## src/rtl/if_fetch_unit.sv

```systemverilog
// Instruction-fetch stage: owns the PC, keeps one request outstanding to the
// I-cache and feeds the instruction/PC pair plus load/flush controls to IF/ID.
module if_fetch_unit #(
  parameter logic [31:0] RESET_PC = 32'h0000_0000
) (
  input  logic        clk_i,
  input  logic        rst_i,
  input  logic        stall_i,
  input  logic        redirect_i,
  input  logic [31:0] redirect_pc_i,
  output logic        icache_req_o,
  output logic [31:0] icache_addr_o,
  input  logic        icache_valid_i,
  input  logic [31:0] icache_rdata_i,
  output logic [31:0] Instr_o,
  output logic [31:0] PC_o,
  output logic        IF_ID_Write_o,
  output logic        flush_o
);

  localparam int unsigned XLEN = 32;

  typedef enum logic [1:0] {
    ST_WAIT = 2'd0,
    ST_HOLD = 2'd1,
    ST_DROP = 2'd2
  } state_t;

  state_t            state_r, state_nxt;
  logic [XLEN-1:0]   pc_r, pc_nxt;
  logic [XLEN-1:0]   buf_r, buf_nxt;
  logic [XLEN-1:0]   pc_inc;
  logic [XLEN-1:0]   redirect_tgt;
  logic              unused_redirect_lsbs;

  assign pc_inc               = pc_r + XLEN'(4);
  assign redirect_tgt         = {redirect_pc_i[XLEN-1:2], 2'b00};
  assign unused_redirect_lsbs = ^redirect_pc_i[1:0];

  // State, PC and hold-buffer registers
  always_ff @(posedge clk_i or negedge rst_i) begin
    if (!rst_i) begin
      state_r <= ST_WAIT;
      pc_r    <= RESET_PC;
      buf_r   <= '0;
    end else begin
      state_r <= state_nxt;
      pc_r    <= pc_nxt;
      buf_r   <= buf_nxt;
    end
  end

  // Next-state and combinational outputs; redirect > response > stall
  always_comb begin
    state_nxt     = state_r;
    pc_nxt        = pc_r;
    buf_nxt       = buf_r;
    icache_req_o  = 1'b0;
    icache_addr_o = pc_r;
    Instr_o       = '0;
    PC_o          = pc_r;
    IF_ID_Write_o = 1'b0;
    flush_o       = 1'b0;

    case (state_r)
      ST_WAIT: begin
        icache_req_o = 1'b1;
        if (redirect_i) begin
          IF_ID_Write_o = 1'b1;
          flush_o       = 1'b1;
          pc_nxt        = redirect_tgt;
          state_nxt     = icache_valid_i ? ST_WAIT : ST_DROP;
        end else if (icache_valid_i) begin
          if (!stall_i) begin
            Instr_o       = icache_rdata_i;
            IF_ID_Write_o = 1'b1;
            pc_nxt        = pc_inc;
          end else begin
            buf_nxt   = icache_rdata_i;
            state_nxt = ST_HOLD;
          end
        end else if (!stall_i) begin
          IF_ID_Write_o = 1'b1;
          flush_o       = 1'b1;
        end
      end

      ST_HOLD: begin
        // Any response seen here is a protocol error and is ignored
        if (redirect_i) begin
          IF_ID_Write_o = 1'b1;
          flush_o       = 1'b1;
          pc_nxt        = redirect_tgt;
          state_nxt     = ST_WAIT;
        end else begin
          Instr_o = buf_r;
          if (!stall_i) begin
            IF_ID_Write_o = 1'b1;
            pc_nxt        = pc_inc;
            state_nxt     = ST_WAIT;
          end
        end
      end

      ST_DROP: begin
        if (redirect_i) begin
          IF_ID_Write_o = 1'b1;
          flush_o       = 1'b1;
          pc_nxt        = redirect_tgt;
        end else begin
          IF_ID_Write_o = ~stall_i;
          flush_o       = ~stall_i;
        end
        if (icache_valid_i) begin
          state_nxt = ST_WAIT;
        end
      end

      default: begin
        state_nxt = ST_WAIT;
      end
    endcase

    // Reset forces every output low without waiting for a clock
    if (!rst_i) begin
      icache_req_o  = 1'b0;
      icache_addr_o = '0;
      Instr_o       = '0;
      PC_o          = '0;
      IF_ID_Write_o = 1'b0;
      flush_o       = 1'b0;
    end
  end

endmodule

```

## config.mk

```make
export PLATFORM = ihp-sg13g2
export DESIGN_NAME = if_fetch_unit
export DESIGN_NICKNAME = d
export VERILOG_FILES = /design/src/rtl/if_fetch_unit.sv
export SDC_FILE = /design/constraint.sdc
export NUM_CORES = 1
export LEC_CHECK = 0
export ABC_AREA = 1
export BUFFER_PORTS_ARGS = -buffer_cell sg13g2_buf_4
export CELL_PAD_IN_SITES_DETAIL_PLACEMENT = 0
export CELL_PAD_IN_SITES_GLOBAL_PLACEMENT = 2
export CORE_MARGIN = 20
export CORE_UTILIZATION = 30
export DETAILED_ROUTE_END_ITERATION = 12
export PLACE_DENSITY_LB_ADDON = 0.1
export SYNTH_ARGS = -nofsm -noshare
export SYNTH_HDL_FRONTEND = slang
export SYNTH_SLANG_ARGS = --single-unit
```

## constraint.sdc

```tcl
create_clock -name clk_i -period 3.2 [get_ports clk_i]
set_clock_uncertainty 0.2 [all_clocks]
set_input_delay 0.48 -clock clk_i [delete_from_list [all_inputs] [get_ports clk_i]]
set_output_delay 0.48 -clock clk_i [all_outputs]
set_load 0.02 [all_outputs]
```

## ihp-sg13g2_excerpts/config.mk

```make
# From ihp-sg13g2/config.mk (excerpt)
# The design's config.mk overrides what is set with ?=.
export DONT_USE_CELLS += \
sg13g2_lgcp_1 \
sg13g2_sighold \
sg13g2_slgcp_1 \
sg13g2_dfrbp_2
export CORE_MARGIN ?= 17.5
export PLACE_DENSITY ?= 0.65
export MIN_ROUTING_LAYER    ?= Metal2
export MAX_ROUTING_LAYER    ?= Metal5
```

## ihp-sg13g2_excerpts/tech.lef

```lef
# From ihp-sg13g2/lef/sg13g2_tech.lef (excerpt)
LAYER Metal1
  TYPE ROUTING ;
  DIRECTION HORIZONTAL ;
  PITCH 0.42 ;
  WIDTH 0.16 ;
END Metal1
LAYER Metal2
  TYPE ROUTING ;
  DIRECTION VERTICAL ;
  PITCH 0.48 ;
  WIDTH 0.20 ;
END Metal2
LAYER Metal3
  TYPE ROUTING ;
  DIRECTION HORIZONTAL ;
  PITCH 0.42 ;
  WIDTH 0.20 ;
END Metal3
LAYER Metal4
  TYPE ROUTING ;
  DIRECTION VERTICAL ;
  PITCH 0.48 ;
  WIDTH 0.20 ;
END Metal4
LAYER Metal5
  TYPE ROUTING ;
  DIRECTION HORIZONTAL ;
  PITCH 0.42 ;
  WIDTH 0.20 ;
END Metal5
# From ihp-sg13g2/lef/sg13g2_stdcell.lef (excerpt)
SITE CoreSite
  CLASS CORE ;
  SIZE 0.48 BY 3.78 ;
END CoreSite
```

## ihp-sg13g2_excerpts/setRC.tcl

```tcl
# From ihp-sg13g2/setRC.tcl (excerpt)
# Resistance in kohm and capacitance in pF, per um of wire. Final timing uses extracted values instead.
set_layer_rc -layer Metal2 -resistance 2.53519E-03 -capacitance 1.69121E-04
set_layer_rc -layer Metal3 -resistance 1.54329E-03 -capacitance 1.82832E-04
set_layer_rc -layer Metal4 -resistance 6.31424E-04 -capacitance 1.66454E-04
set_layer_rc -layer Metal5 -resistance 6.84051E-04 -capacitance 8.57431E-05
set_wire_rc -signal -resistance 2.07259E-03 -capacitance 1.73072E-04
set_wire_rc -clock -resistance 2.48603E-03 -capacitance 1.44812E-04
```

## ihp-sg13g2_excerpts/cells.lib

```liberty
/* Parts of the Liberty data used for synthesis and timing (excerpt, values as in the source).
   Cells: for some kinds of gate, the type with the most instances after synthesis of run 1. Some
   cells of the worst setup path after synthesis of run 1 are included. Some of that path's arcs
   have their delay table, with only the index points near the path's slews and loads. Everything
   else is left out. */
/* ihp-sg13g2/lib/sg13g2_stdcell_typ_1p20V_25C.lib */
library (sg13g2_stdcell_typ_1p20V_25C) {
  delay_model : table_lookup;
  capacitive_load_unit (1,pf);
  leakage_power_unit : "1pW";
  time_unit : "1ns";
  voltage_unit : "1V";
  nom_temperature : 25;
  nom_voltage : 1.2;
  operating_conditions (sg13g2_stdcell_typ_1p20V_25C) {
    process : 1;
    temperature : 25;
    voltage : 1.2;
  }
  lu_table_template (TIMING_DELAY_7x7ds1) {
    variable_1 : input_net_transition;
    variable_2 : total_output_net_capacitance;
  }
  cell (sg13g2_buf_1) {
    area : 7.2576;
    cell_leakage_power : 110.317;
    pin (X) {
      direction : "output";
      function : "A";
    }
    pin (A) {
      direction : "input";
      capacitance : 0.00226339;
    }
  }
  cell (sg13g2_buf_4) {
    area : 14.5152;
    pin (X) {
      direction : "output";
      function : "A";
      timing () {
        related_pin : "A";
        timing_sense : positive_unate;
        timing_type : combinational;
        cell_fall (TIMING_DELAY_7x7ds1) {
          index_1 ("0.0186, 0.0966");
          index_2 ("0.001, 0.0936");
          values ( \
            "0.0624446, 0.126646", \
            "0.0998451, 0.165055" \
          );
        }
      }
    }
    pin (A) {
      direction : "input";
      capacitance : 0.00370215;
    }
  }
  cell (sg13g2_dfrbpq_1) {
    area : 48.9888;
    cell_leakage_power : 510.516;
    pin (Q) {
      direction : "output";
      function : "IQ";
      timing () {
        related_pin : "CLK";
        timing_sense : non_unate;
        timing_type : rising_edge;
        cell_rise (TIMING_DELAY_7x7ds1) {
          index_1 ("0.0186, 0.0966, 0.174");
          index_2 ("0.001, 0.0234");
          values ( \
            "0.156312, 0.221556", \
            "0.193883, 0.259702", \
            "0.219552, 0.28525" \
          );
        }
      }
    }
    pin (CLK) {
      direction : "input";
      capacitance : 0.00276968;
    }
    pin (D) {
      direction : "input";
      capacitance : 0.00141962;
    }
    pin (RESET_B) {
      direction : "input";
      capacitance : 0.00508666;
    }
    ff (IQ,IQN) {
      clear : "RESET_B'";
      clocked_on : "CLK";
      next_state : "D";
    }
  }
  cell (sg13g2_inv_1) {
    area : 5.4432;
    cell_leakage_power : 63.0032;
    pin (Y) {
      direction : "output";
      function : "!(A)";
    }
    pin (A) {
      direction : "input";
      capacitance : 0.00286745;
    }
  }
  cell (sg13g2_nand2_1) {
    area : 7.2576;
    pin (Y) {
      direction : "output";
      function : "!(A*B)";
      timing () {
        related_pin : "A";
        timing_sense : negative_unate;
        timing_type : combinational;
        cell_rise (TIMING_DELAY_7x7ds1) {
          index_1 ("0.0186, 0.0966");
          index_2 ("0.001, 0.0234");
          values ( \
            "0.022718, 0.0868603", \
            "0.0437056, 0.129513" \
          );
        }
      }
    }
    pin (A) {
      direction : "input";
      capacitance : 0.00288593;
    }
    pin (B) {
      direction : "input";
      capacitance : 0.00297812;
    }
  }
  cell (sg13g2_nand2_2) {
    area : 10.8864;
    pin (Y) {
      direction : "output";
      function : "!(A*B)";
      timing () {
        related_pin : "B";
        timing_sense : negative_unate;
        timing_type : combinational;
        cell_fall (TIMING_DELAY_7x7ds1) {
          index_1 ("0.0186, 0.0966, 0.174");
          index_2 ("0.001, 0.0468");
          values ( \
            "0.0335398, 0.133185", \
            "0.0573555, 0.170153", \
            "0.0707263, 0.201703" \
          );
        }
      }
    }
    pin (A) {
      direction : "input";
      capacitance : 0.00559162;
    }
    pin (B) {
      direction : "input";
      capacitance : 0.00571313;
    }
  }
  cell (sg13g2_nand3_1) {
    area : 9.072;
    pin (Y) {
      direction : "output";
      function : "!(A*B*C)";
      timing () {
        related_pin : "A";
        timing_sense : negative_unate;
        timing_type : combinational;
        cell_fall (TIMING_DELAY_7x7ds1) {
          index_1 ("0.0186, 0.0966, 0.174");
          index_2 ("0.001, 0.0234");
          values ( \
            "0.0439296, 0.180243", \
            "0.0694206, 0.217081", \
            "0.0856332, 0.252329" \
          );
        }
      }
    }
    pin (A) {
      direction : "input";
      capacitance : 0.00287977;
    }
    pin (B) {
      direction : "input";
      capacitance : 0.00300949;
    }
    pin (C) {
      direction : "input";
      capacitance : 0.00297917;
    }
  }
  cell (sg13g2_nor3_2) {
    area : 16.3296;
    pin (Y) {
      direction : "output";
      function : "!(A+B+C)";
      timing () {
        related_pin : "C";
        timing_sense : negative_unate;
        timing_type : combinational;
        cell_rise (TIMING_DELAY_7x7ds1) {
          index_1 ("0.0186, 0.0966, 0.174, 0.3294, 0.6408");
          index_2 ("0.001, 0.0468, 0.078");
          values ( \
            "0.0462979, 0.253526, 0.390759", \
            "0.0695274, 0.282839, 0.420789", \
            "0.0837911, 0.313448, 0.451341", \
            "0.103388, 0.372808, 0.514885", \
            "0.131708, 0.469908, 0.631673" \
          );
        }
      }
    }
    pin (A) {
      direction : "input";
      capacitance : 0.00575969;
    }
    pin (B) {
      direction : "input";
      capacitance : 0.0057518;
    }
    pin (C) {
      direction : "input";
      capacitance : 0.00557185;
    }
  }
}
```

# Word-level counts from Yosys, hierarchy flattened
# Cells that the tools add are included.
[word_totals] regBits=66 inputBits=69 output_inout_bits=99 elab_cells=52
[classes] addsub=1 n_eq_ne=7 muxes=33 bitwise=2 n_reduce_logical=6
[op_table] cell="32-bit 2-to-1 mux" count=11
[op_table] cell="32-bit one-hot mux with 3 select lines" count=1
[op_table] cell="32-bit one-hot mux with 2 select lines" count=1
[op_table] cell="32-bit by 3-bit adder with 32-bit output (second input constant)" count=1
[op_table] cell="2-bit 2-to-1 mux" count=7
[op_table] cell="1-bit 2-to-1 mux" count=10
[op_table] cell="3-bit != test (second input constant)" count=3
[op_table] cell="4-bit AND reduction" count=2
[op_table] cell="2-bit one-hot mux with 3 select lines" count=1
[op_table] cell="2-bit != test (second input constant)" count=2
[op_table] cell="1-bit one-hot mux with 3 select lines" count=1
[op_table] cell="3-bit AND reduction" count=1
[op_table] cell="3-bit nonzero test" count=1
[op_table] cell="2-bit by 1-bit == test with 1-bit output (second input constant)" count=1
[op_table] cell="2-bit == test (second input constant)" count=1
[op_table] cell="2-bit zero test" count=1
[op_table] cell="1-bit inverter" count=2
[op_table] cell="1-bit one-hot mux with 2 select lines" count=1
[op_table] cell="2-bit OR reduction" count=1

# Depth between registers and ports, before layout
# Gate-level depths: netlist of run 1.
[logic_depth] word_depth=5 ltp_mapped=16 ltp_nobuf=15

# Worst setup path after synthesis of run 1
# No wires, ideal clock.
[synth_timing] kind="register to register" from="register pc_r[3]" to="register pc_r[31]" setup_ns=0.118 t_arrival_ns=2.081 t_required_ns=2.882 setup_slack_ns=0.801 stages_incl_launch_ff=17 path_buffers=1 synth_period_minus_slack_ns=2.399 path_cell_list="dfrbpq_1 -> nand2_2 -> nor3_2 -> nand4_1 -> nor3_2 -> nand4_1 -> nor3_2 -> nand4_1 -> nor3_2 -> nand4_1 -> buf_4 -> nor3_2 -> nand3_1 -> nand2_1 -> nand3_1 -> nand2_1 -> nand2_2"
[synth_via] elab_chain_len=5 word_cells_on_any_way=6 cone_classes="add/sub: 1; mux: 5"
[synth_lines] element="start: declaration" line="30" rtl="logic [XLEN-1:0] pc_r, pc_nxt;"
[synth_lines] element="start signal: assignment" line="48" rtl="pc_r <= pc_nxt;"
[synth_lines] element="32-bit by 3-bit adder with 32-bit output (*)" line="36" rtl="assign pc_inc = pc_r + XLEN'(4);"
[synth_lines] element="32-bit 2-to-1 mux (*)" line="74, 97"
[synth_lines] element="32-bit 2-to-1 mux" line="73" rtl="end else if (icache_valid_i) begin"
[synth_lines] element="32-bit 2-to-1 mux" line="68" rtl="if (redirect_i) begin"
[synth_lines] element="32-bit one-hot mux with 3 select lines (*)" line="65" rtl="case (state_r)"
# Mark *: on every way between the ends. The rest lies on a longest branch, timed or not. The select of a mux whose other input is x is not followed.
# A chain may end at the register's enable or synchronous reset.

# Worst setup path after layout of run 1
# Ends and elaborated chain as after synthesis.

# Use of the excerpt's cells after synthesis of run 1
[synth_cells_by_type] cell_type="dfrbpq_1" count=64 total_area_um2=3135.3
[synth_cells_by_type] cell_type="buf_1" count=62 total_area_um2=450.0
[synth_cells_by_type] cell_type="inv_1" count=62 total_area_um2=337.5
[synth_cells_by_type] cell_type="nand2_1" count=59 total_area_um2=428.2
[synth_cells_by_type] cell_type="nor3_2" count=6 total_area_um2=98.0
[synth_cells_by_type] cell_type="nand3_1" count=4 total_area_um2=36.3
[synth_cells_by_type] cell_type="buf_4" count=3 total_area_um2=43.5
[synth_cells_by_type] cell_type="nand2_2" count=2 total_area_um2=21.8
[synth_cells_by_type] cell_type="other types (18)" count=234 total_area_um2=2536.9
[synth_cells_by_type] cell_type="total" count=496 total_area_um2=7087.4

# Worst setup path after synthesis of run 1, arc by arc
# No wires, ideal clock.
[synth_launch] kind="register to register" launch_clk_at_ns=0.0000
[synth_path_arcs] cell_type="dfrbpq_1" arc="CLK to Q" edges="rise to rise" in_slew_ns=0.0000 load_cap_pF=0.0119 arc_delay_ns=0.1790
[synth_path_arcs] cell_type="nand2_2" arc="B to Y" edges="rise to fall" in_slew_ns=0.0590 load_cap_pF=0.0144 arc_delay_ns=0.0770
[synth_path_arcs] cell_type="nor3_2" arc="C to Y" edges="fall to rise" in_slew_ns=0.0604 load_cap_pF=0.0142 arc_delay_ns=0.1194
[synth_path_arcs] cell_type="nand4_1" arc="A to Y" edges="rise to fall" in_slew_ns=0.1286 load_cap_pF=0.0110 arc_delay_ns=0.1765
[synth_path_arcs] cell_type="nor3_2" arc="C to Y" edges="fall to rise" in_slew_ns=0.1661 load_cap_pF=0.0088 arc_delay_ns=0.1209
[synth_path_arcs] cell_type="nand4_1" arc="A to Y" edges="rise to fall" in_slew_ns=0.1114 load_cap_pF=0.0165 arc_delay_ns=0.2175
[synth_path_arcs] cell_type="nor3_2" arc="C to Y" edges="fall to rise" in_slew_ns=0.2179 load_cap_pF=0.0132 arc_delay_ns=0.1536
[synth_path_arcs] cell_type="nand4_1" arc="A to Y" edges="rise to fall" in_slew_ns=0.1439 load_cap_pF=0.0165 arc_delay_ns=0.2295
[synth_path_arcs] cell_type="nor3_2" arc="C to Y" edges="fall to rise" in_slew_ns=0.2220 load_cap_pF=0.0128 arc_delay_ns=0.1523
[synth_path_arcs] cell_type="nand4_1" arc="A to Y" edges="rise to fall" in_slew_ns=0.1423 load_cap_pF=0.0036 arc_delay_ns=0.1163
[synth_path_arcs] cell_type="buf_4" arc="A to X" edges="fall to fall" in_slew_ns=0.0955 load_cap_pF=0.0219 arc_delay_ns=0.1140
[synth_path_arcs] cell_type="nor3_2" arc="C to Y" edges="fall to rise" in_slew_ns=0.0340 load_cap_pF=0.0161 arc_delay_ns=0.1197
[synth_path_arcs] cell_type="nand3_1" arc="A to Y" edges="rise to fall" in_slew_ns=0.1374 load_cap_pF=0.0058 arc_delay_ns=0.1121
[synth_path_arcs] cell_type="nand2_1" arc="A to Y" edges="fall to rise" in_slew_ns=0.0909 load_cap_pF=0.0029 arc_delay_ns=0.0494
[synth_path_arcs] cell_type="nand3_1" arc="A to Y" edges="rise to fall" in_slew_ns=0.0374 load_cap_pF=0.0028 arc_delay_ns=0.0615
[synth_path_arcs] cell_type="nand2_1" arc="A to Y" edges="fall to rise" in_slew_ns=0.0518 load_cap_pF=0.0057 arc_delay_ns=0.0470
[synth_path_arcs] cell_type="nand2_2" arc="A to Y" edges="rise to fall" in_slew_ns=0.0410 load_cap_pF=0.0014 arc_delay_ns=0.0348
[synth_path_end] t_arrival_ns=2.0805 t_required_ns=2.8816 setup_slack_ns=0.8011

==> results.md, run 1 <==
- Total CTS buffers: 17
- Combinational power share: 0.183
- WL final: 18180 um
- Data arrival, critical path: between 2000 and 3000 ps
- Max Fclk: around 360 MHz
- Static Leak: approximately 850 nW
- R2r startpoint: pc_r[3]
- Register area: ~3100 um^2
- Cell with the most instances after synthesis: dfrbpq_1
- Switching Share: 0.2157
- Crit end category: flip-flop
- Yosys top cell area share: 0.4424
- Htree depth: 4
- CP dominant cell by count: nor3_2
- Longest Clk Path Bufs: 2
- Worst relative slew slack: 0.7664
- Final period util: 0.8690
- Vias/cell: 5.569
- Slowest CP cell: nand4_1
- # Max-Cap Violations: 0
- # Taps: 0
- GPL Wtd Cong: between 0.5 and 0.6
- Post-CTS Setup Inserts: 0
- Crit Path Category: reg2reg
- CP Launch Type: flip-flop
- Synth area leader: dfrbpq_1
- Max incr delay on CP: 280 ps
- Synth Cell Area: around 7100 um^2
- CTS root buffer: buf_8
- Grt peak-use layer: Metal2
- Synth-to-layout area growth: 42.26%
- Fillers: 1409
- # port buffers: 161
- Initial Utilization: 0.3140
- Die H: a little under 200 um
- Post-DR wirelength/cell: 27.38 um
- Worst reg-to-reg path cell count: 15
- Fraction of layout cells with a size suffix above 1: 0.2846
- ANT cells: 0
- Int Pwr: around 2.3 mW
- NetSw: around 640 uW
- Core Footprint: roughly 23000 um^2
- Critical-path cell list: nand2_2 > nor3_2 > nand4_1 > nor3_2 > nand4_1 > nor3_2 > nand4_1 > nor3_2 > nand4_1 > nor3_2 > nand3_1 > nand2_1 > nand3_1 > nand2_1 > nand2_2
- DRT antenna net count: 0
- WHS Path Cells: 2
- Worst IR drop on VDD: about 4900 uV
- Std cell rows: 39
- Synth area leaders: dfrbpq_1, mux2_1, buf_1
- Detailed placement HPWL: between 15000 and 20000 um
- Clock slew at reported path FFs: ~30 ps
- Hold Vio Cnt, Final: 0
- Post-route DRC violation count: 0
- GRT Overall Usage: 0.06548
- FF-to-FF End: pc_r[31]
- Ports: 168
- Hold WC Path Type: reg2reg
- Failing checks: fanout limit
- Seq cells post-synth: 64
- Die ar.: about 38000 um^2
- R2R setup slack: 420 ps
- Sink of the worst hold path: pc_r[10]
- Cells after Synth: 496
- DRT Pass-1 Iters: 4
- Post-synth top cells: dfrbpq_1, buf_1, inv_1
- Number of global-route vias before repair: slightly above 4000
- Worst Tran Pin Value: between 500 and 600 ps
- Hold Slack: 116.3 ps
- Antenna violations before repair: 0
- Post-synth top flop: dfrbpq_1
- Detailed Route Iter0 Violations: between 100 and 150
- Post-CTS Resized: 0
- Clock sink total: between 60 and 70
- Clock power frac: 0.351
- PwrDens: around 290 nW/um^2
- Total grt overflow: 0
- RSZ-0062 raised after global routing: false
- Worst skew pair latency: just under 300 ps
- Metal3 usage: 0.1107
- Yosys warns: 1
- Outcome: finished with violations
- Metal2 Use GR: 0.1559
- # setup viols final: 0
- Count of different cell masters after synthesis: 26
- Sequential share of the synthesized area: 0.4424
- Via count: about 3700
- Mean post-synth cell area: between 10 and 15 um^2
- Max-fanout violation count: 1
- First-pass GRT wire length: 27700 um
- Setup TNS: 0 ps
- Period minus WS final: around 2800 ps
- Required @ worst endpoint: 3170 ps
- Hold_buf cts: 0
- Metal4 GRT Util: 0
- Crit-path max FO: 5
- Final Net Count: around 740
- Die W: approximately 190 um
- CTS tree: built
- Area of the multi-input gates: a little over 3000 um^2
- Hold path start: pc_r[10]
- Slew Limit Fails: 0
- Register share of total power: 0.466
- Largest net degree at the start of global routing: 17
==> flip-flops by register name, indices dropped and copies added (netlist names) <==
| register | flops |
|---|---|
| buf_r | 32 |
| state_r | 2 |
| pc_r | 30 |
==> per-layer routing <==
metal | wire length (um) | share of wire
Metal2 | 9383 | 0.52
Metal3 | 8626 | 0.47
Metal4 | 169 | 0.0093
Metal5 | 0 | 0
==> placed cells by master, fill, tap and decap left out, types with 9 or more instances in the layout <==
master / instances
xnor2_1: 9
nand2_1: 59
dfrbpq_1: 64
inv_1: 62
a21o_1: 16
nand2b_1: 9
buf_16: 16
buf_4: 161
a21oi_1: 18
buf_1: 50
mux2_1: 32
nor2_1: 41
a22oi_1: 39
o21ai_1: 49
==> layout make-up <==
type | instances | area share
Clock buffer | 17 | 0.07431
Timing Repair Buffer | 213 | 0.2695
Tie cell | 4 | 0.002879
Sequential cell | 64 | 0.3109
Inverter | 63 | 0.03419
Multi-Input combinational cell | 303 | 0.3082
==> kinds of logic after synthesis <==
logic type,Yosys count,share of synthesized area
simple gates,139,0.1618
buf+inv,128,0.1183
compound gates,122,0.1741
flops,64,0.4424
mux,32,0.08192
xor+xnor,10,0.02048
other cells,1,0.001024
==> per-stage QoR <==
| stage | setup WS [ps] | utilization | total power, mW | std cells | instance area (um^2) |
|---|---|---|---|---|---|
| after floorplan | 801.1 | - | 1.681 | 499 | 7111 |
| after global placement | 445.2 | 0.4132 | 1.922 | 646 | 9328 |
| after detailed placement | 402.1 | 0.4136 | 1.928 | 647 | 9335 |
| after CTS | 388.0 | 0.4467 | 2.976 | 664 | 10080 |
| after global routing | 72.14 | 0.4467 | 3.074 | 664 | 10080 |
| final | 419.2 | 0.4467 | 2.951 | 664 | 10080 |
==> worst max path at each step <==
stage	end	depth (start not counted)	start	slack [ps]
6_report	pc_r[31]	15	pc_r[3]	420
5_1_grt	pc_r[31]	15	pc_r[4]	70
4_1_cts	pc_r[31]	15	pc_r[3]	390
3_5_place_dp	pc_r[31]	15	pc_r[3]	400
3_3_place_gp	pc_r[31]	15	pc_r[3]	450
2_1_floorplan	pc_r[31]	16	pc_r[3]	800
==> power by group through the flow <==
| stage | registers, mW | logic [mW] | clock network, mW |
|---|---|---|---|
| final | 1.37 | 0.541 | 1.04 |
| after global routing | 1.39 | 0.598 | 1.09 |
| after CTS | 1.37 | 0.550 | 1.05 |
| after detailed placement | 1.38 | 0.545 | 0 |
| after global placement | 1.38 | 0.542 | 0 |
| after floorplan | 1.36 | 0.321 | 0 |
==> critical path: cells and delay by family, from the launching register on <==
kind	cells	cell delay, ps
simple gates	15	2270
flops	1	200
Note: power is estimated with default switching activity, not from simulation.
==> run 2: changes to the inputs <==
CTS_BUF_LIST = sg13g2_buf_8   (was not set)
==> results.md, run 2 (synthesis gave the netlist of run 1 again) <==
- Outcome: finished with violations (unchanged)
- Failing checks: fanout limit (unchanged)
- Synth-to-layout area growth: 37.34% (was 42.26%)
- Via count: 3704 (was 3698)
- Pre-CTS setup slack: 402.1 ps (unchanged)
- GRT Overall Usage: 0.06503 (was 0.06548)
- Non-Filler Instances: 664 (unchanged)
- # Max-Cap Violations: 0 (unchanged)
- DRT antenna net count: 0 (unchanged)
- Detailed placement HPWL: 15070 um (unchanged)
- Post-route DRC violation count: 0 (unchanged)
- Total grt overflow: 0 (unchanged)
- Die W: 193.7 um (unchanged)
- Hold WC Path Type: reg2reg (unchanged)
- Post-DR wirelength/cell: 27.30 um (was 27.38 um)
- Final period util: 0.8682 (was 0.8690)
- Worst relative slew slack: 0.7523 (was 0.7664)
- Post-CTS Setup Inserts: 0 (unchanged)
- Htree depth: 4 (unchanged)
- Metal2 Wirelength: 9380 um (was 9383 um)
- Setup TNS: 0 ps (unchanged)
- Worst IR drop on VDD: 4887 uV (was 4888 uV)
- # Taps: 0 (unchanged)
- Detailed Route Iter0 Violations: 97 (was 102)
- Longest Clk Path Bufs: 2 (unchanged)
- Largest regs: buf_r: 32 flops, pc_r: 30 flops, state_r: 2 flops (unchanged)
- CTS root buffer: buf_8 (unchanged)
- Die ar.: 37530 um^2 (unchanged)
- Hold Vio Cnt, Final: 0 (unchanged)
- Fillers: 1434 (was 1409)
- Final Net Count: 735 (unchanged)
- GPL Wtd Cong: 0.5500 (unchanged)
- DRT Pass-1 Iters: 4 (unchanged)
- Std cell rows: 39 (unchanged)
- Worst Tran Pin Value: 621.2 ps (was 585.8 ps)
- Crit Path Category: reg2reg (unchanged)
- Data arrival, critical path: 2680 ps (was 2750 ps)
- Crit end category: flip-flop (unchanged)
- Max Fclk: 359.9 MHz (was 359.6 MHz)
- WL final: 18120 um (was 18180 um)
- Largest net degree at the start of global routing: 17 (unchanged)
- Crit-path max FO: 5 (unchanged)
- Clock slew at reported path FFs: 30 ps (about the same)
- # port buffers: 161 (unchanged)
- Largest register FFs: 32 (unchanged)
- Commonest non-fill, non-tap cell in the layout: buf_4 (unchanged)
- ANT cells: 0 (unchanged)
- Required @ worst endpoint: 3100 ps (was 3170 ps)
- Slew Limit Fails: 0 (unchanged)
- Total CTS buffers: 17 (unchanged)
- Period minus WS final: 2778 ps (was 2781 ps)
- Post-route cell area: 9736 um^2 (was 10080 um^2)
- # setup viols final: 0 (unchanged)
- CTS tree: built (unchanged)
- WL Metal4: 101 um (was 169 um)
- Die H: 193.7 um (unchanged)
- Worst skew pair latency: 220 ps (was 290 ps)
- Antenna violations before repair: 0 (unchanged)
- Post-CTS Resized: 0 (unchanged)
- Largest Register: buf_r (unchanged)
- Area after DPL: 9335 um^2 (unchanged)
- Initial Utilization: 0.3140 (unchanged)
- First-pass GRT wire length: 27640 um (was 27700 um)
- Ports: 168 (unchanged)
- Max-fanout violation count: 1 (unchanged)
- Core Footprint: 22570 um^2 (unchanged)
- Metal3 routed WL: 8642 um (was 8626 um)
- Post-Place Cells: 647 (unchanged)
- Fraction of layout cells with a size suffix above 1: 0.2846 (unchanged)
- RSZ-0062 raised after global routing: false (unchanged)
- Most frequent cells in the layout: buf_4, dfrbpq_1, inv_1 (unchanged)
- PwrDens: 259.5 nW/um^2 (was 292.6 nW/um^2)
- Final WS setup: 421.6 ps (was 419.2 ps)
- Clock sink total: 64 (unchanged)
- CP Launch Type: flip-flop (unchanged)
- Vias/cell: 5.578 (was 5.569)
- Hold_buf cts: 0 (unchanged)
- Number of global-route vias before repair: 4115 (unchanged)
- Static Leak: 865.4 nW (was 853.6 nW)
- Final core occ: 0.4313 (was 0.4467)
-- run 2: final timing paths --
kind	from	depth (start not counted)	slack (ps)	endpoint
min in group asynchronous	rst_i	2	430	pc_r[17]
setup / recovery	pc_r[3]	15	420	pc_r[31]
setup reg to reg	pc_r[3]	15	420	pc_r[31]
hold / removal	pc_r[10]	2	120	pc_r[10]
hold reg to reg	pc_r[10]	2	120	pc_r[10]
max in group asynchronous	rst_i	5	1640	buf_r[27]
-- run 2: cell type report --
type / instances / area, um^2 / area share
repair buffers: 213 / 2718 / 0.2792
inverters: 63 / 344.7 / 0.03541
tie cells: 4 / 29.03 / 0.002982
multi-input cells: 303 / 3108 / 0.3192
clock buffers: 17 / 401.0 / 0.04119
flip-flops and latches: 64 / 3135 / 0.3220
-- run 2: report_power, final --
| group | internal [mW] | switching, mW |
|---|---|---|
| sequential | 1.30 | 0.0729 |
| combinational | 0.266 | 0.274 |
| clock | 0.385 | 0.227 |
| total | 1.95 | 0.574 |
-- run 2: per-layer routing --
layer	part of all wire	global-route usage
Metal2	0.52	0.1533
Metal3	0.48	0.1112
Metal4	0.0056	0
Metal5	0	0
-- run 2: stage by stage --
stage / power, mW / hold slack (ps)
after floorplan: 1.681 / 78.27
after CTS: 2.548 / 121.4
after global placement: 1.922 / 104.6
final: 2.527 / 116.5
after detailed placement: 1.928 / 110.7
after global routing: 2.642 / 128.2
-- run 2: critical path, cell delays in order, from the launching register on --
cell and delay [ps]:
dfrbpq_1 200, nand2_2 90, nor3_2 150, nand4_1 220, nor3_2 150, nand4_1 280, nor3_2 180, nand4_1 170
nor3_2 170, nand4_1 270, nor3_2 210, nand3_1 140, nand2_1 60, nand3_1 70, nand2_1 50, nand2_2 40
==> run 3: changes to the inputs <==
CORE_ASPECT_RATIO = 1.2   (was not set)
==> results.md, run 3 (synthesis gave the netlist of run 1 again) <==
- Outcome: finished with violations (unchanged)
- Failing checks: fanout limit (unchanged)
- FF-to-FF End: pc_r[31] (unchanged)
- Detailed Route Iter0 Violations: 136 (was 97)
- Largest register FFs: 32 (unchanged)
- DRT antenna net count: 0 (unchanged)
- Vias/cell: 5.579 (was 5.578)
- Number of global-route vias before repair: 4012 (was 4115)
- ANT cells: 0 (unchanged)
- Fillers: 1442 (was 1434)
- Most frequent cells in the layout: buf_4, dfrbpq_1, inv_1 (unchanged)
- R2r startpoint: pc_r[3] (unchanged)
- WHS Path Cells: 2 (unchanged)
- Die W: 180.3 um (was 193.7 um)
- WL final: 18260 um (was 18120 um)
- Hold path start: pc_r[10] (unchanged)
- GRT Overall Usage: 0.06581 (was 0.06503)
- Commonest non-fill, non-tap cell in the layout: buf_4 (unchanged)
- DRT Pass-1 Iters: 4 (unchanged)
- Fraction of layout cells with a size suffix above 1: 0.2864 (was 0.2846)
- Detailed placement HPWL: 15200 um (was 15070 um)
- Clock slew at reported path FFs: 30 ps (about the same)
- Worst Tran Pin Value: 537.6 ps (was 621.2 ps)
- Setup TNS: 0 ps (unchanged)
- CP Launch Type: flip-flop (unchanged)
- CTS tree: built (unchanged)
- Crit end category: flip-flop (unchanged)
- Final period util: 0.8858 (was 0.8682)
- Hold_buf cts: 0 (unchanged)
- Required @ worst endpoint: 3110 ps (was 3100 ps)
- Max incr delay on CP: 290 ps (was 280 ps)
- # setup viols final: 0 (unchanged)
- Max-fanout violation count: 1 (unchanged)
- Sink of the worst hold path: pc_r[10] (unchanged)
- # port buffers: 161 (unchanged)
- Slowest CP cell: nand4_1 (unchanged)
- Longest Clk Path Bufs: 2 (unchanged)
- Critical-path cell list: nand2_2 > nor3_2 > nand4_1 > nor3_2 > nand4_1 > nor3_2 > nand4_1 > nor3_2 > nand4_1 > nor3_2 > nand3_1 > nand2_1 > nand3_1 > nand2_1 > nand2_2 (unchanged)
- Die H: 208.4 um (was 193.7 um)
- # Max-Cap Violations: 0 (unchanged)
- Die ar.: 37580 um^2 (was 37530 um^2)
- Crit Path Category: reg2reg (unchanged)
- Ports: 168 (unchanged)
- Worst IR drop on VDD: 3258 uV (was 4887 uV)
- Worst reg-to-reg path cell count: 15 (unchanged)
- Slew Limit Fails: 0 (unchanged)
- Hold Slack: 102.1 ps (was 116.5 ps)
- Total grt overflow: 0 (unchanged)
- Final core occ: 0.4285 (was 0.4313)
- # Taps: 0 (unchanged)
- Static Leak: 881.3 nW (was 865.4 nW)
- Crit-path max FO: 5 (unchanged)
- Post-route DRC violation count: 0 (unchanged)
- Antenna violations before repair: 0 (unchanged)
- Max Fclk: 352.8 MHz (was 359.9 MHz)
- GPL Wtd Cong: 0.5801 (was 0.5500)
- Worst relative slew slack: 0.7856 (was 0.7523)
- R2R setup slack: 370 ps (was 420 ps)
- Largest net degree at the start of global routing: 17 (unchanged)
- Core Footprint: 22780 um^2 (was 22570 um^2)
- Period minus WS final: 2835 ps (was 2778 ps)
- Tot Pwr: 2.531 mW (was 2.527 mW)
- Final Net Count: 738 (was 735)
- Post-CTS Resized: 0 (unchanged)
- Largest Register: buf_r (unchanged)
- Hold Vio Cnt, Final: 0 (unchanged)
- Via count: 3721 (was 3704)
- Hold WC Path Type: reg2reg (unchanged)
- Data arrival, critical path: 2750 ps (was 2680 ps)
- PwrDens: 259.3 nW/um^2 (was 259.5 nW/um^2)
- Htree depth: 4 (unchanged)
- Post-DR wirelength/cell: 27.37 um (was 27.30 um)
- Largest regs: buf_r: 32 flops, pc_r: 30 flops, state_r: 2 flops (unchanged)
- Synth-to-layout area growth: 37.70% (was 37.34%)
- Total CTS buffers: 17 (unchanged)
- RSZ-0062 raised after global routing: false (unchanged)
- Clock sink total: 64 (unchanged)
- Std cell rows: 43 (was 39)
- CTS root buffer: buf_8 (unchanged)
- First-pass GRT wire length: 27490 um (was 27640 um)
- Initial Utilization: 0.3112 (was 0.3140)
- Post-CTS Setup Inserts: 0 (unchanged)
- CP dominant cell by count: nor3_2 (unchanged)
- Worst skew pair latency: 230 ps (was 220 ps)
## run 3: cell count changes in the layout (fill, tap and decap cells not counted)
cell,previous run,this run
buf_1,50,51
buf_2,2,4
## run 3: worst max-delay path, delay by kind of cell (launching register included)
kind | cells | cell delay (ps)
and+or+nand+nor | 15 | 2340
DFF | 1 | 200
## run 3: worst max path at each step
stage,from,end,slack [ps],cells past startpoint
after global routing,pc_r[3],pc_r[31],90,15
after floorplan,pc_r[3],pc_r[31],800,16
after CTS,pc_r[3],pc_r[31],330,15
after detailed placement,pc_r[3],pc_r[31],340,15
after global placement,pc_r[3],pc_r[31],380,15
final,pc_r[3],pc_r[31],370,15
## run 3: final cells by class
| class | count | area [um^2] | area share |
|---|---|---|---|
| flip-flops and latches | 64 | 3135 | 0.3212 |
| multi-input cells | 303 | 3108 | 0.3184 |
| repair buffers | 216 | 2743 | 0.2810 |
| clock buffers | 17 | 401.0 | 0.04108 |
| inverters | 63 | 344.7 | 0.03532 |
| tie cells | 4 | 29.03 | 0.002974 |
## run 3: power breakdown
part | switching (mW) | internal (mW) | total (mW)
clock network | 0.226 | 0.385 | 0.612
registers | 0.0741 | 1.30 | 1.38
logic | 0.278 | 0.267 | 0.544
total | 0.577 | 1.95 | 2.53
## run 3: through the flow
step,std cells,setup WS [ps],cell area (um^2)
final,667,365.3,9761
after global routing,667,87.97,9761
after CTS,667,327.6,9761
after detailed placement,650,341.3,9360
after global placement,650,379.6,9360
after floorplan,499,801.1,7111
## run 3: metal layers
layer | global-route usage | vias up | wire length (um)
Metal1 | - | 2001 | -
Metal2 | 0.1659 | 1690 | 9722
Metal3 | 0.1052 | 30 | 8437
Metal4 | 0 | 0 | 99
Metal5 | 0 | - | 0
